## config.mk

```make
export PLATFORM = ihp-sg13g2
export DESIGN_NAME = cache_axi_bridge
export DESIGN_NICKNAME = d
export VERILOG_FILES = /design/src/rtl/cache_axi_bridge.sv
export SDC_FILE = /design/constraint.sdc
export NUM_CORES = 1
export LEC_CHECK = 0
export BUFFER_PORTS_ARGS = -buffer_cell sg13g2_buf_2
export CAP_MARGIN = 10
export CORE_ASPECT_RATIO = 0.7
export CORE_MARGIN = 24
export CORE_UTILIZATION = 45
export CTS_BUF_LIST = sg13g2_buf_4
export DETAILED_ROUTE_END_ITERATION = 6
export PLACE_DENSITY_LB_ADDON = 0.2
export SLEW_MARGIN = 20
export SYNTH_ARGS = -nofsm -noshare
export SYNTH_HDL_FRONTEND = slang
export SYNTH_SLANG_ARGS = --single-unit
```

## constraint.sdc

```tcl
create_clock -name clk -period 1.4 [get_ports clk]
set_input_delay 0.14 -clock clk [delete_from_list [all_inputs] [get_ports clk]]
set_output_delay 0.14 -clock clk [all_outputs]
set_load 0.02 [all_outputs]
```

## src/rtl/cache_axi_bridge.sv

```systemverilog
// Memory-side bridge of the data cache: turns cache read/write requests into AXI4
// transactions, one read and one write outstanding, with a one-line write-back buffer.
//
// state  | meaning
// R_IDLE | no read outstanding, ready for the cache
// R_AR   | read address presented, waiting for arready
// R_DATA | collecting R beats, forwarded straight to the cache
// W_IDLE | write buffer free, ready for the cache
// W_AW   | write address presented, waiting for awready
// W_DATA | streaming buffered words on W
// W_RESP | waiting for the B response
module cache_axi_bridge #(
    parameter logic [3:0] RD_ID = 4'd0,
    parameter logic [3:0] WR_ID = 4'd1
) (
    input  logic         clk,
    input  logic         rst,
    input  logic         rd_req,
    input  logic [2:0]   rd_type,
    input  logic [31:0]  rd_addr,
    output logic         rd_rdy,
    input  logic         wr_req,
    input  logic [2:0]   wr_type,
    input  logic [31:0]  wr_addr,
    input  logic [3:0]   wr_wstrb,
    input  logic [127:0] wr_wdata,
    output logic         wr_rdy,
    output logic         ret_valid,
    output logic [1:0]   ret_last,
    output logic [31:0]  ret_data,
    output logic [3:0]   arid,
    output logic [31:0]  araddr,
    output logic [7:0]   arlen,
    output logic [2:0]   arsize,
    output logic [1:0]   arburst,
    output logic         arvalid,
    input  logic         arready,
    input  logic [31:0]  rdata,
    input  logic [1:0]   rresp,
    input  logic         rlast,
    input  logic         rvalid,
    output logic         rready,
    output logic [3:0]   awid,
    output logic [31:0]  awaddr,
    output logic [7:0]   awlen,
    output logic [2:0]   awsize,
    output logic [1:0]   awburst,
    output logic         awvalid,
    input  logic         awready,
    output logic [31:0]  wdata,
    output logic [3:0]   wstrb,
    output logic         wlast,
    output logic         wvalid,
    input  logic         wready,
    input  logic [1:0]   bresp,
    input  logic         bvalid,
    output logic         bready
);

    localparam logic [2:0] TYPE_LINE = 3'b100;

    typedef enum logic [1:0] {R_IDLE, R_AR, R_DATA} rstate_t;
    typedef enum logic [1:0] {W_IDLE, W_AW, W_DATA, W_RESP} wstate_t;

    rstate_t        rstate;
    wstate_t        wstate;
    logic [127:0]   wbuf_data;
    logic [3:0]     wbuf_strb;
    logic           wbuf_line;
    logic [1:0]     cnt;
    logic           hazard;
    logic           rd_fire;
    logic           wr_fire;
    logic           rd_line;
    logic           wr_line;
    logic           unused_resp;

    assign unused_resp = ^{rresp, bresp};

    assign rd_line = (rd_type == TYPE_LINE);
    assign wr_line = (wr_type == TYPE_LINE);

    assign wr_rdy  = (wstate == W_IDLE);
    assign wr_fire = wr_req & wr_rdy;

    // awaddr holds the buffered line address for the whole write; its [31:4] is the line tag
    assign hazard = ((wstate != W_IDLE) && (rd_addr[31:4] == awaddr[31:4])) ||
                    (wr_fire && (rd_addr[31:4] == wr_addr[31:4]));
    assign rd_rdy  = (rstate == R_IDLE) & ~hazard;
    assign rd_fire = rd_req & rd_rdy;

    assign arid    = RD_ID;
    assign arburst = 2'b01;
    assign awid    = WR_ID;
    assign awburst = 2'b01;

    assign ret_valid = rready & rvalid;
    assign ret_data  = rdata;
    assign ret_last  = {1'b0, rready & rlast};

    assign wdata = wbuf_data[{cnt, 5'b00000} +: 32];
    assign wstrb = wbuf_line ? 4'hF : wbuf_strb;
    assign wlast = (cnt == awlen[1:0]);

    always_ff @(posedge clk or negedge rst) begin
        if (!rst) begin
            rstate  <= R_IDLE;
            arvalid <= 1'b0;
            rready  <= 1'b0;
            araddr  <= '0;
            arlen   <= '0;
            arsize  <= '0;
        end else begin
            case (rstate)
                R_IDLE: begin
                    if (rd_fire) begin
                        araddr  <= rd_line ? {rd_addr[31:4], 4'h0} : rd_addr;
                        arlen   <= rd_line ? 8'd3 : 8'd0;
                        arsize  <= rd_line ? 3'd2 : {1'b0, rd_type[1:0]};
                        arvalid <= 1'b1;
                        rstate  <= R_AR;
                    end
                end
                R_AR: begin
                    if (arready) begin
                        arvalid <= 1'b0;
                        rready  <= 1'b1;
                        rstate  <= R_DATA;
                    end
                end
                R_DATA: begin
                    if (rvalid && rlast) begin
                        rready <= 1'b0;
                        rstate <= R_IDLE;
                    end
                end
                default: rstate <= R_IDLE;
            endcase
        end
    end

    always_ff @(posedge clk or negedge rst) begin
        if (!rst) begin
            wstate    <= W_IDLE;
            awvalid   <= 1'b0;
            wvalid    <= 1'b0;
            bready    <= 1'b0;
            awaddr    <= '0;
            awlen     <= '0;
            awsize    <= '0;
            wbuf_data <= '0;
            wbuf_strb <= '0;
            wbuf_line <= 1'b0;
            cnt       <= '0;
        end else begin
            case (wstate)
                W_IDLE: begin
                    if (wr_fire) begin
                        awaddr    <= wr_line ? {wr_addr[31:4], 4'h0} : wr_addr;
                        awlen     <= wr_line ? 8'd3 : 8'd0;
                        awsize    <= wr_line ? 3'd2 : {1'b0, wr_type[1:0]};
                        wbuf_data <= wr_wdata;
                        wbuf_strb <= wr_wstrb;
                        wbuf_line <= wr_line;
                        cnt       <= '0;
                        awvalid   <= 1'b1;
                        wstate    <= W_AW;
                    end
                end
                W_AW: begin
                    if (awready) begin
                        awvalid <= 1'b0;
                        wvalid  <= 1'b1;
                        wstate  <= W_DATA;
                    end
                end
                W_DATA: begin
                    if (wready) begin
                        cnt <= cnt + 2'd1;
                        if (wlast) begin
                            wvalid <= 1'b0;
                            bready <= 1'b1;
                            wstate <= W_RESP;
                        end
                    end
                end
                W_RESP: begin
                    if (bvalid) begin
                        bready <= 1'b0;
                        wstate <= W_IDLE;
                    end
                end
                default: wstate <= W_IDLE;
            endcase
        end
    end

endmodule

```

==> results.py, run 1 <==
metrics = {
    "sta": {
        "setup_ws_ns": -0.259,
        "period_minus_slack_ns": 1.66,
        "fmax_mhz": 603,
        "hold_viol": 0,
        "timing.final.crit_share": 1.19,
        "worstMarginPinSlew_ns": 0.357,
        "drv_fanout": 0,
        "setup_viol": 37,
        "slew_violations": 0,
        "slew_headroom": 0.858,
        "rsz0062_at_grt": "true",
        "finClkSkew_ns": 0.0123,
        "holdWs_ns": 0.0413,
    },
    "routing": {
        "drt_iter0_drc": 316,
        "wl_metal4_mm": 1.40,
        "vias": 7804,
        "drtPass1Iterations": 4,
        "wl_metal3_mm": 20.0,
        "ant_nets": 0,
        "via_per_inst": 5.63,
        "drc": 0,
        "post_drt_wl_per_cell_um": 34.5,
        "wl_metal2_mm": 26.5,
        "routed_wirelength_mm": 47.9,
    },
    "floorplanning": {
        "die_area_um2": 61500,
        "nWellTaps": 0,
        "die_h_um": 215,
        "num_rows": 43,
        "io_pins": 425,
        "die_w_um": 286,
        "initial_core_util": 0.462,
        "core_area_um2": 38700,
    },
    "setup_path": {
        "critPathRequiredTime_ns": 1.26,
        "cp-start-kind": "flop",
        "critPathLaunch": "awaddr[31]",
        "crit-reg2reg-launch": "awaddr[31]",
        "crit_fanout": 2,
        "crit_type": "flop to primary output",
        "worstPathArrival_ns": 1.52,
        "worst_setup_path_end_kind": "primary output",
    },
    "pwr": {
        "seqPwrFrac": 0.524,
        "p_comb_frac": 0.366,
        "power_density_nw_per_um2": 994,
        "p_leak_uw": 1.05,
        "p_int_uw": 18900,
        "clkPwrFrac": 0.111,
        "sw_frac_of_total": 0.261,
        "vdd_drop_max_mv": 11.6,
        "p_sw_uw": 6710,
    },
    "logic_synthesis": {
        "synth_area_leaders": "dfrbpq_1 (58%), mux2_1 (20%), mux4_1 (6.8%)",
        "synth_mux_area_frac": 0.267,
        "synthCells": 697,
        "yosysTopAreaCellShare": 0.583,
        "avgSynthCellArea_um2": 25.7,
        "synth_compound_area_frac": 0.0144,
        "synth-main-ff-cell": "dfrbpq_1",
        "yosysTopAreaCell": "dfrbpq_1",
        "netlist_area_um2": 17900,
        "yosysUniqueCellTypes": 30,
        "ys_seq_elements": 213,
        "ys_seq_area_frac": 0.583,
        "synth-simple-area-share": 0.0356,
        "synth_xor_area_frac": 0.0454,
        "yosys_warnings": 1,
        "synth_most_common_cell": "dfrbpq_1",
        "synth_comb_area_leader": "multiplexers",
        "ys_top_cells_by_count": "dfrbpq_1 (213), mux2_1 (196), buf_1 (91), xnor2_1 (34), mux4_1 (32)",
    },
    "hold_path": {
        "hold_path_class": "input port to flop",
        "worstHoldStart": "wr_addr[18]",
    },
    "grt": {
        "antenna_found_initial": 0,
        "grt_pass1_vias": 8519,
        "grt_max_degree": 9,
        "grt_pass1_wl_mm": 67.1,
        "grt-ovfl-total": 0,
        "grt_usage": 0.0977,
    },
    "clocking": {
        "cts_root_buffer": "buf_4",
        "cts_buffers": 44,
        "cts_tree": "done",
        "clk_pin_slew_ns": 0.05,
        "clk_latency_ns": 0.37,
        "htreeDepth": 3,
        "clock_path_buffers": 3,
        "cts.sinks": 213,
    },
    "final_layout": {
        "drive_above_1_share": 0.323,
        "syn2layout_area_growth_pct": 44.2,
        "final_nets": 1611,
        "finalInstanceArea_um2": 25800,
        "n_antenna_cell": 0,
    },
    "placement": {
        "place_area_um2": 21600,
        "dp_hpwl_mm": 36.4,
        "place_congestion": 0.581,
        "portBuffers": 329,
    },
    "flow_run": {
        "max_cap_viol_count": 0,
    },
    "outcome": {
        "status": "finished with violations",
        "violations": "setup timing",
    },
}
[worst paths after layout]
path | to | slack, ns | depth (start not counted)
worst max-delay path | rd_rdy | -0.26 | 7
worst min-delay path | awaddr[18] | 0.04 | 3
worst max register to register | arlen[0] | -0.10 | 9
worst min register to register | awsize[1] | 0.31 | 2
max in group asynchronous | rready | 0.48 | 4
min in group asynchronous | wvalid | 0.38 | 2
[power by group through the flow]
stage,combinational [µW],clock [µW],sequential (µW)
after floorplan,5120,0,13800
after global placement,8640,0,13500
after detailed placement,8680,0,13500
after CTS,9180,2860,13400
after global routing,9950,3100,13700
final,9370,2830,13400
[per-stage QoR]
| step | setup slack, ns | instances | power (µW) | utilization | TNS, ns |
|---|---|---|---|---|---|
| 2_1_floorplan | 0.0520 | 722 | 19000 | - | 0 |
| 5_1_grt | -0.419 | 1386 | 26700 | 0.667 | -6.95 |
| 4_1_cts | -0.318 | 1363 | 25500 | 0.654 | -3.64 |
| 6_report | -0.259 | 1386 | 25600 | 0.667 | -3.29 |
| 3_3_place_gp | -0.212 | 1127 | 22200 | 0.559 | -8.48 |
| 3_5_place_dp | -0.198 | 1127 | 22200 | 0.559 | -8.63 |
[metal layers]
metal | track usage | vias up | share of wire
Metal5 | 0 | - | 0.000084
Metal4 | 0.00621 | 2 | 0.029
Metal3 | 0.151 | 178 | 0.42
Metal2 | 0.244 | 3658 | 0.55
Metal1 | - | 3966 | -
[cells in the final DEF (no fill, tap or decap), types with 7 or more instances in the layout]
cell,n
a21oi_1,7
nor2_1,8
a22oi_1,9
xor2_1,22
inv_1,27
tielo,24
xnor2_1,34
buf_4,54
mux4_1,32
nor4_2,8
buf_1,133
nand4_1,9
mux2_1,196
buf_2,358
dfrbpq_1,210
dlygate4sd3_1,183
nand2_1,7
buf_8,8
[state kept, by name, summed over array words and instances, names as in the netlist, 2 cells and up]
register and cells:
cnt 2, wbuf_strb 4, wstate 2, awaddr 32
awsize 2, araddr 32, rstate 2, wbuf_data 128
arsize 2
[timing repair]
action	CTS	global route
resized for setup	25	15
setup buffers	4	4
hold buffers	164	19
endpoints found under the setup margin	121	131
pin swaps	5	5
gates cloned	0	0
endpoints found under the hold margin	163	19
[kinds of logic after synthesis]
| kind of cell | after synthesis |
|---|---|
| muxes | 228 |
| DFF | 213 |
| buffers and inverters | 112 |
| and+or+nand+nor | 61 |
| xor gates and xnor gates | 56 |
| AOI/OAI and AO/OA | 25 |
| other | 2 |
[critical path, stage by stage, from the launching register on]
cell,delay [ns]
dfrbpq_2,0.19
xor2_1,0.10
nor4_2,0.22
nand4_1,0.19
nor4_2,0.17
buf_2,0.13
nor4_2,0.04
buf_2,0.11
[cell type report]
cell class	instances	area [µm²]
fill	1697	12900
sequential	213	10400
timing repair buffer	693	7730
multi-input combinational	370	6510
clock buffer	49	711
tie	27	196
clock inverter	20	132
inverter	14	76.2
Power figures use the tool's default switching activity.
==> run 2, diff against run 1 <==
CORE_UTILIZATION = 50   (was 45)
==> run 2 against run 1 <==
- the flow still finishes with violations (setup timing)
- wire length is 3.0% higher
- non-clock buffer count grew 10
- die area shrank 8.1%
- total power increased by 0.38%
- clock skew grew 0.00076 ns
- critical path type unchanged
- largest cell class unchanged
- utilization increased by 7.1 points
- maximum frequency about the same
==> results.py, run 2 (synthesis gave the netlist of run 1 again) <==
metrics = {
    "outcome": {
        "status": "finished with violations",
        "violations": "setup timing",
    },
    "placement": {
        "portBuffers": 329,
        "place_area_um2": 21700,
        "dp_hpwl_mm": 36.5,
        "place_congestion": 0.611,
    },
    "setup_path": {
        "crit_type": "flop to primary output",
        "crit-reg2reg-launch": "awaddr[31]",
        "worst_setup_path_end_kind": "primary output",
        "r2r_slack_ns": -0.15,
        "path_depth": 7,
        "critPathRequiredTime_ns": 1.26,
        "critPathSlowestCell": "dfrbpq_2",
        "cp-start-kind": "flop",
        "crit_path_cell_trace": "xor2_1, nor4_2, nand4_1, nor4_2, buf_2, nor4_2, buf_2",
        "cpPeakStageDelay_ns": 0.20,
        "critPathLaunch": "awaddr[31]",
        "crit_fanout": 2,
        "crit_path_frequent_cell": "nor4_2",
        "cp_num_buf_inv": 2,
        "cp-endpoint": "rd_rdy",
        "reg2reg_to": "arlen[0]",
        "reg2reg_depth": 10,
        "crit_family": "simple AND/OR/NAND/NOR gates",
        "worstPathArrival_ns": 1.52,
    },
    "sta": {
        "holdWs_ns": 0.0312,
        "timing.setup.tns_ns": -4.83,
        "slew_headroom": 0.855,
        "setup_ws_ns": -0.259,
        "hold_viol": 0,
        "period_minus_slack_ns": 1.66,
        "worstMarginPinSlew_ns": 0.363,
        "slew_violations": 0,
        "drv_fanout": 0,
        "fmax_mhz": 603,
        "setup_viol": 37,
        "finClkSkew_ns": 0.0131,
        "rsz0062_at_grt": "true",
        "timing.final.crit_share": 1.18,
    },
    "clocking": {
        "clk_latency_ns": 0.38,
        "htreeDepth": 3,
        "cts_root_buffer": "buf_4",
        "cts_buffers": 44,
        "clock_path_buffers": 3,
        "cts_tree": "done",
        "cts.sinks": 213,
        "clk_pin_slew_ns": 0.05,
    },
    "routing": {
        "via_per_inst": 5.70,
        "post_drt_wl_per_cell_um": 35.4,
        "drt_iter0_drc": 338,
        "drc": 0,
        "vias": 7934,
        "ant_nets": 0,
        "drtPass1Iterations": 5,
        "routed_wirelength_mm": 49.3,
    },
    "hold_path": {
        "hold_path_class": "input port to asynchronous set/reset pin",
    },
    "pwr": {
        "p_leak_uw": 0.823,
        "vdd_drop_max_mv": 9.25,
        "power_uw": 25700,
        "power_density_nw_per_um2": 995,
    },
    "grt": {
        "grt_max_degree": 9,
        "antenna_found_initial": 0,
        "grt_pass1_vias": 8679,
        "grt_pass1_wl_mm": 69.0,
        "grt-ovfl-total": 0,
        "grt_usage": 0.109,
    },
    "floorplanning": {
        "initial_core_util": 0.511,
        "die_w_um": 274,
        "die_h_um": 206,
        "core_area_um2": 35000,
        "io_pins": 425,
        "nWellTaps": 0,
        "die_area_um2": 56500,
        "num_rows": 41,
    },
    "final_layout": {
        "final_cell_mix": "buf_2 (366), dfrbpq_1 (210), mux2_1 (196), dlygate4sd3_1 (181), buf_1 (135)",
        "multi_input_area_um2": 6500,
        "final_nets": 1621,
        "largestRegisters": "wbuf_data x128, araddr x32, awaddr x32",
        "seq_area_um2": 10400,
        "n_antenna_cell": 0,
        "final_common_cell": "buf_2",
        "top_register": "wbuf_data",
        "drive_above_1_share": 0.327,
        "syn2layout_area_growth_pct": 44.6,
        "final.fill_count": 1396,
        "finalInstanceArea_um2": 25900,
        "largest_reg_flops": 128,
    },
    "flow_run": {
        "max_cap_viol_count": 0,
    },
}
-- run 2: cell types whose count changed in the layout (fill, tap and decap cells not counted), moves of 2 or more --
cell / change
buf_2: +8
inv_1: -2
dlygate4sd3_1: -2
inv_4: -2
buf_8: +2
buf_1: +2
-- run 2: final cells by class --
cell class,instances,share of cell area
sequential,213,0.404
timing repair buffer,703,0.303
multi-input combinational,370,0.251
clock buffer,49,0.0275
tie,27,0.00758
clock inverter,17,0.00414
inverter,14,0.00295
-- run 2: timing repair --
item | 4_1_cts | 5_1_grt
hold buffers | 150 | 31
resized for setup | 24 | 25
setup buffers | 7 | 2
setup endpoints to repair | 132 | 148
endpoints found under the hold margin | 150 | 31
pin swaps | 4 | 1
-- run 2: power breakdown --
group          total (µW)  switching (µW)  internal (µW)
Combinational        9450            4210           5240
Clock                2830            1490           1330
Sequential          13500            1090          12400
-- run 2: layer usage --
metal	vias up	wire, µm	global-route usage
Metal5	-	0	0
Metal4	0	1120	0.00170
Metal3	171	20600	0.169
Metal2	3783	27600	0.278
Metal1	3980	-	-
-- run 2: stage by stage --
stage	utilization	setup slack, ns	cells
3_5_place_dp	0.620	-0.243	1140
4_1_cts	0.717	-0.262	1362
3_3_place_gp	0.620	-0.192	1140
6_report	0.738	-0.259	1393
5_1_grt	0.738	-0.364	1393
2_1_floorplan	-	0.0520	722
-- run 2: worst min path at each step --
stage / start / endpoint / slack (ns) / depth (start not counted)
2_1_floorplan: rst / araddr[0] / 0.24 / 0
3_3_place_gp: rdata[15] / ret_data[15] / 0.28 / 0
3_5_place_dp: rdata[15] / ret_data[15] / 0.28 / 0
4_1_cts: wr_addr[24] / awaddr[24] / 0.001 / 3
5_1_grt: rd_addr[27] / araddr[27] / 0.0009 / 3
6_report: rst / wbuf_data[126] / 0.03 / 1
==> run 3, diff against run 2 <==
ABC_AREA = 1   (was not set)
==> run 3 against run 2 <==
- the flow still finishes with violations (setup timing)
- global-route usage increased by 0.75 points
- clock skew increased by 0.014 ns
- total power increased by 3.1%
- wire length increased by 10%
- clock power about the same
- die area increased by 4.2%
- utilization decreased by 0.15 points
- via count increased by 22%
- cell area increased by 4.8%
- first-iteration DRC count increased by 84%
- register-to-register slack improved by 0.13 ns
- critical endpoint unchanged
==> results.py, run 3 <==
metrics = {
    "floorplanning": {
        "die_w_um": 280,
        "initial_core_util": 0.512,
        "nWellTaps": 0,
        "io_pins": 425,
        "die_h_um": 210,
        "die_area_um2": 58900,
        "num_rows": 42,
        "core_area_um2": 36800,
    },
    "final_layout": {
        "final.fill_count": 1516,
        "drive_above_1_share": 0.302,
        "largest_reg_flops": 128,
        "syn2layout_area_growth_pct": 43.9,
        "final_core_util": 0.737,
        "fin_cells": 1690,
        "final_cell_mix": "buf_2 (363), dfrbpq_1 (202), dlygate4sd3_1 (199), nand2_1 (176), mux2_1 (148)",
        "final_common_cell": "buf_2",
        "top_register": "wbuf_data",
        "seq_area_um2": 10500,
        "final_nets": 1916,
        "multi_input_area_um2": 7220,
        "n_antenna_cell": 0,
        "largestRegisters": "wbuf_data x128, araddr x32, awaddr x32",
    },
    "setup_path": {
        "path_depth": 8,
        "reg2reg_depth": 10,
        "crit_path_cell_trace": "xnor2_1, nand2_2, nor2_1, nor2b_1, nand3_1, buf_4, and2_2, buf_8",
        "crit_type": "flop to primary output",
        "cp-start-kind": "flop",
        "worstPathArrival_ns": 1.39,
        "crit_fanout": 3,
        "cp_num_buf_inv": 2,
        "critPathRequiredTime_ns": 1.26,
        "crit_family": "simple AND/OR/NAND/NOR gates",
        "worst_setup_path_end_kind": "primary output",
        "critPathSlowestCell": "dfrbpq_1",
        "cpPeakStageDelay_ns": 0.22,
    },
    "sta": {
        "slew_violations": 0,
        "hold_viol": 0,
        "setup_viol": 17,
        "timing.final.crit_share": 1.09,
        "period_minus_slack_ns": 1.53,
        "drv_fanout": 0,
        "rsz0062_at_grt": "true",
        "slew_headroom": 0.906,
        "fmax_mhz": 653,
        "worstMarginPinSlew_ns": 0.236,
        "holdWs_ns": 0.0355,
        "setup_ws_ns": -0.131,
        "finClkSkew_ns": 0.0272,
    },
    "logic_synthesis": {
        "yosysTopAreaCell": "dfrbpq_1",
        "synth_xor_area_frac": 0.0300,
        "synth_comb_area_leader": "multiplexers",
        "ys_top_cells_by_count": "dfrbpq_1 (213), nand2_1 (191), mux2_1 (148), buf_1 (100), a21oi_1 (75)",
        "synth_compound_area_frac": 0.0678,
        "ys_seq_elements": 213,
        "ys_seq_area_frac": 0.554,
        "synth-main-ff-cell": "dfrbpq_1",
        "yosys_warnings": 1,
        "synth-simple-area-share": 0.137,
        "synth_area_leaders": "dfrbpq_1 (55%), mux2_1 (14%), nand2_1 (7.4%)",
        "netlist_area_um2": 18800,
        "synthCells": 1031,
        "synth_mux_area_frac": 0.143,
        "yosysUniqueCellTypes": 28,
        "yosysTopAreaCellShare": 0.554,
        "avgSynthCellArea_um2": 18.3,
        "synth_most_common_cell": "dfrbpq_1",
    },
    "routing": {
        "drt_iter0_drc": 622,
        "drc": 0,
        "ant_nets": 0,
        "routed_wirelength_mm": 54.4,
        "vias": 9718,
        "drtPass1Iterations": 5,
        "post_drt_wl_per_cell_um": 32.2,
        "via_per_inst": 5.75,
    },
    "clocking": {
        "cts_root_buffer": "buf_4",
        "cts_buffers": 44,
        "cts.sinks": 213,
        "cts_tree": "done",
        "clk_pin_slew_ns": 0.05,
        "htreeDepth": 3,
        "clock_path_buffers": 3,
        "clk_latency_ns": 0.38,
    },
    "placement": {
        "portBuffers": 329,
        "dp_hpwl_mm": 39.3,
        "place_congestion": 0.588,
        "dp.cells": 1402,
        "dp_slack_ns": 0.0509,
    },
    "pwr": {
        "p_leak_uw": 0.860,
        "clkPwrFrac": 0.106,
        "seqPwrFrac": 0.512,
        "p_int_uw": 18700,
        "power_density_nw_per_um2": 979,
        "sw_frac_of_total": 0.297,
        "power_uw": 26500,
        "p_sw_uw": 7890,
        "p_comb_frac": 0.382,
        "vdd_drop_max_mv": 18.9,
    },
    "outcome": {
        "violations": "setup timing",
        "status": "finished with violations",
    },
    "grt": {
        "grt_max_degree": 9,
        "grt_usage": 0.116,
        "antenna_found_initial": 0,
        "grt_pass1_vias": 10200,
        "grt-ovfl-total": 0,
        "grt_pass1_wl_mm": 78.2,
    },
    "hold_path": {
        "whs_path_depth": 4,
        "hold_path_class": "input port to flop",
    },
    "flow_run": {
        "max_cap_viol_count": 0,
    },
}
-- run 3: cell types whose count changed after synthesis, moves of 14 or more --
cell / before / now
a21oi_1: 8 / 75
a22oi_1: 9 / 34
buf_2: 0 / 14
inv_1: 14 / 50
mux2_1: 196 / 148
mux4_1: 32 / 0
nand2_1: 8 / 191
nand4_1: 9 / 36
nor2_1: 8 / 53
o21ai_1: 4 / 21
xor2_1: 22 / 7
-- run 3: kinds of logic (layout without fill, tap and decap cells) --
group | Yosys count | after routing
mux | 148 | 148
compound gates | 133 | 133
xor+xnor | 39 | 39
buf+inv | 173 | 807
other cells | 2 | 27
simple gates | 323 | 323
flops | 213 | 213
-- run 3: worst paths after layout --
path                              endpoint  slack, ns  startpoint
worst min-delay path             araddr[3]       0.04  rd_addr[3]
worst max-delay path                rd_rdy      -0.13  awaddr[13]
worst min register to register  araddr[31]       0.29  araddr[31]
min in group asynchronous       araddr[16]       0.22         rst
worst max register to register   araddr[8]      -0.02  awaddr[13]
max in group asynchronous        awsize[0]       0.79         rst
-- run 3: tightest hold or removal path, delay by kind of cell --
kind / cells / cell delay [ns]
simple gates: 3 / 0.17
buf+inv: 1 / 0.06
-- run 3: area by class of cell --
class	instances	area share
sequential	213	0.386
timing repair buffer	688	0.300
multi-input combinational	643	0.266
clock buffer	49	0.0262
inverter	51	0.0111
tie	27	0.00723
clock inverter	19	0.00408
-- run 3: what timing repair did --
item / CTS / global route
setup buffers: 16 / 8
resized for setup: 59 / 70
endpoints found under the hold margin: 200 / 0
pin swaps: 10 / 15
setup endpoints to repair: 33 / 142
hold buffers: 199 / 0
-- run 3: per-stage QoR --
stage                     area [µm²]  setup TNS [ns]
after floorplan                19000               0
after global placement         22200               0
after detailed placement       22200               0
after CTS                      26700           -1.48
after global routing           27100           -3.35
final                          27100          -0.331
-- run 3: layer usage --
metal,wire (µm),up-vias,part of all wire,GRT usage
Metal4,1780,2,0.033,0.00166
Metal3,23300,284,0.43,0.184
Metal1,-,4849,-,-
Metal2,29300,4583,0.54,0.289
Metal5,23,-,0.00042,0
-- run 3: power groups by stage --
stage | sequential [µW] | combinational, µW | clock [µW]
global placement | 13500 | 8780 | 0
finish | 13600 | 10100 | 2820
CTS | 13500 | 9570 | 2820
global route | 13800 | 10900 | 3080
detailed placement | 13600 | 8870 | 0
floorplan | 13800 | 5030 | 0
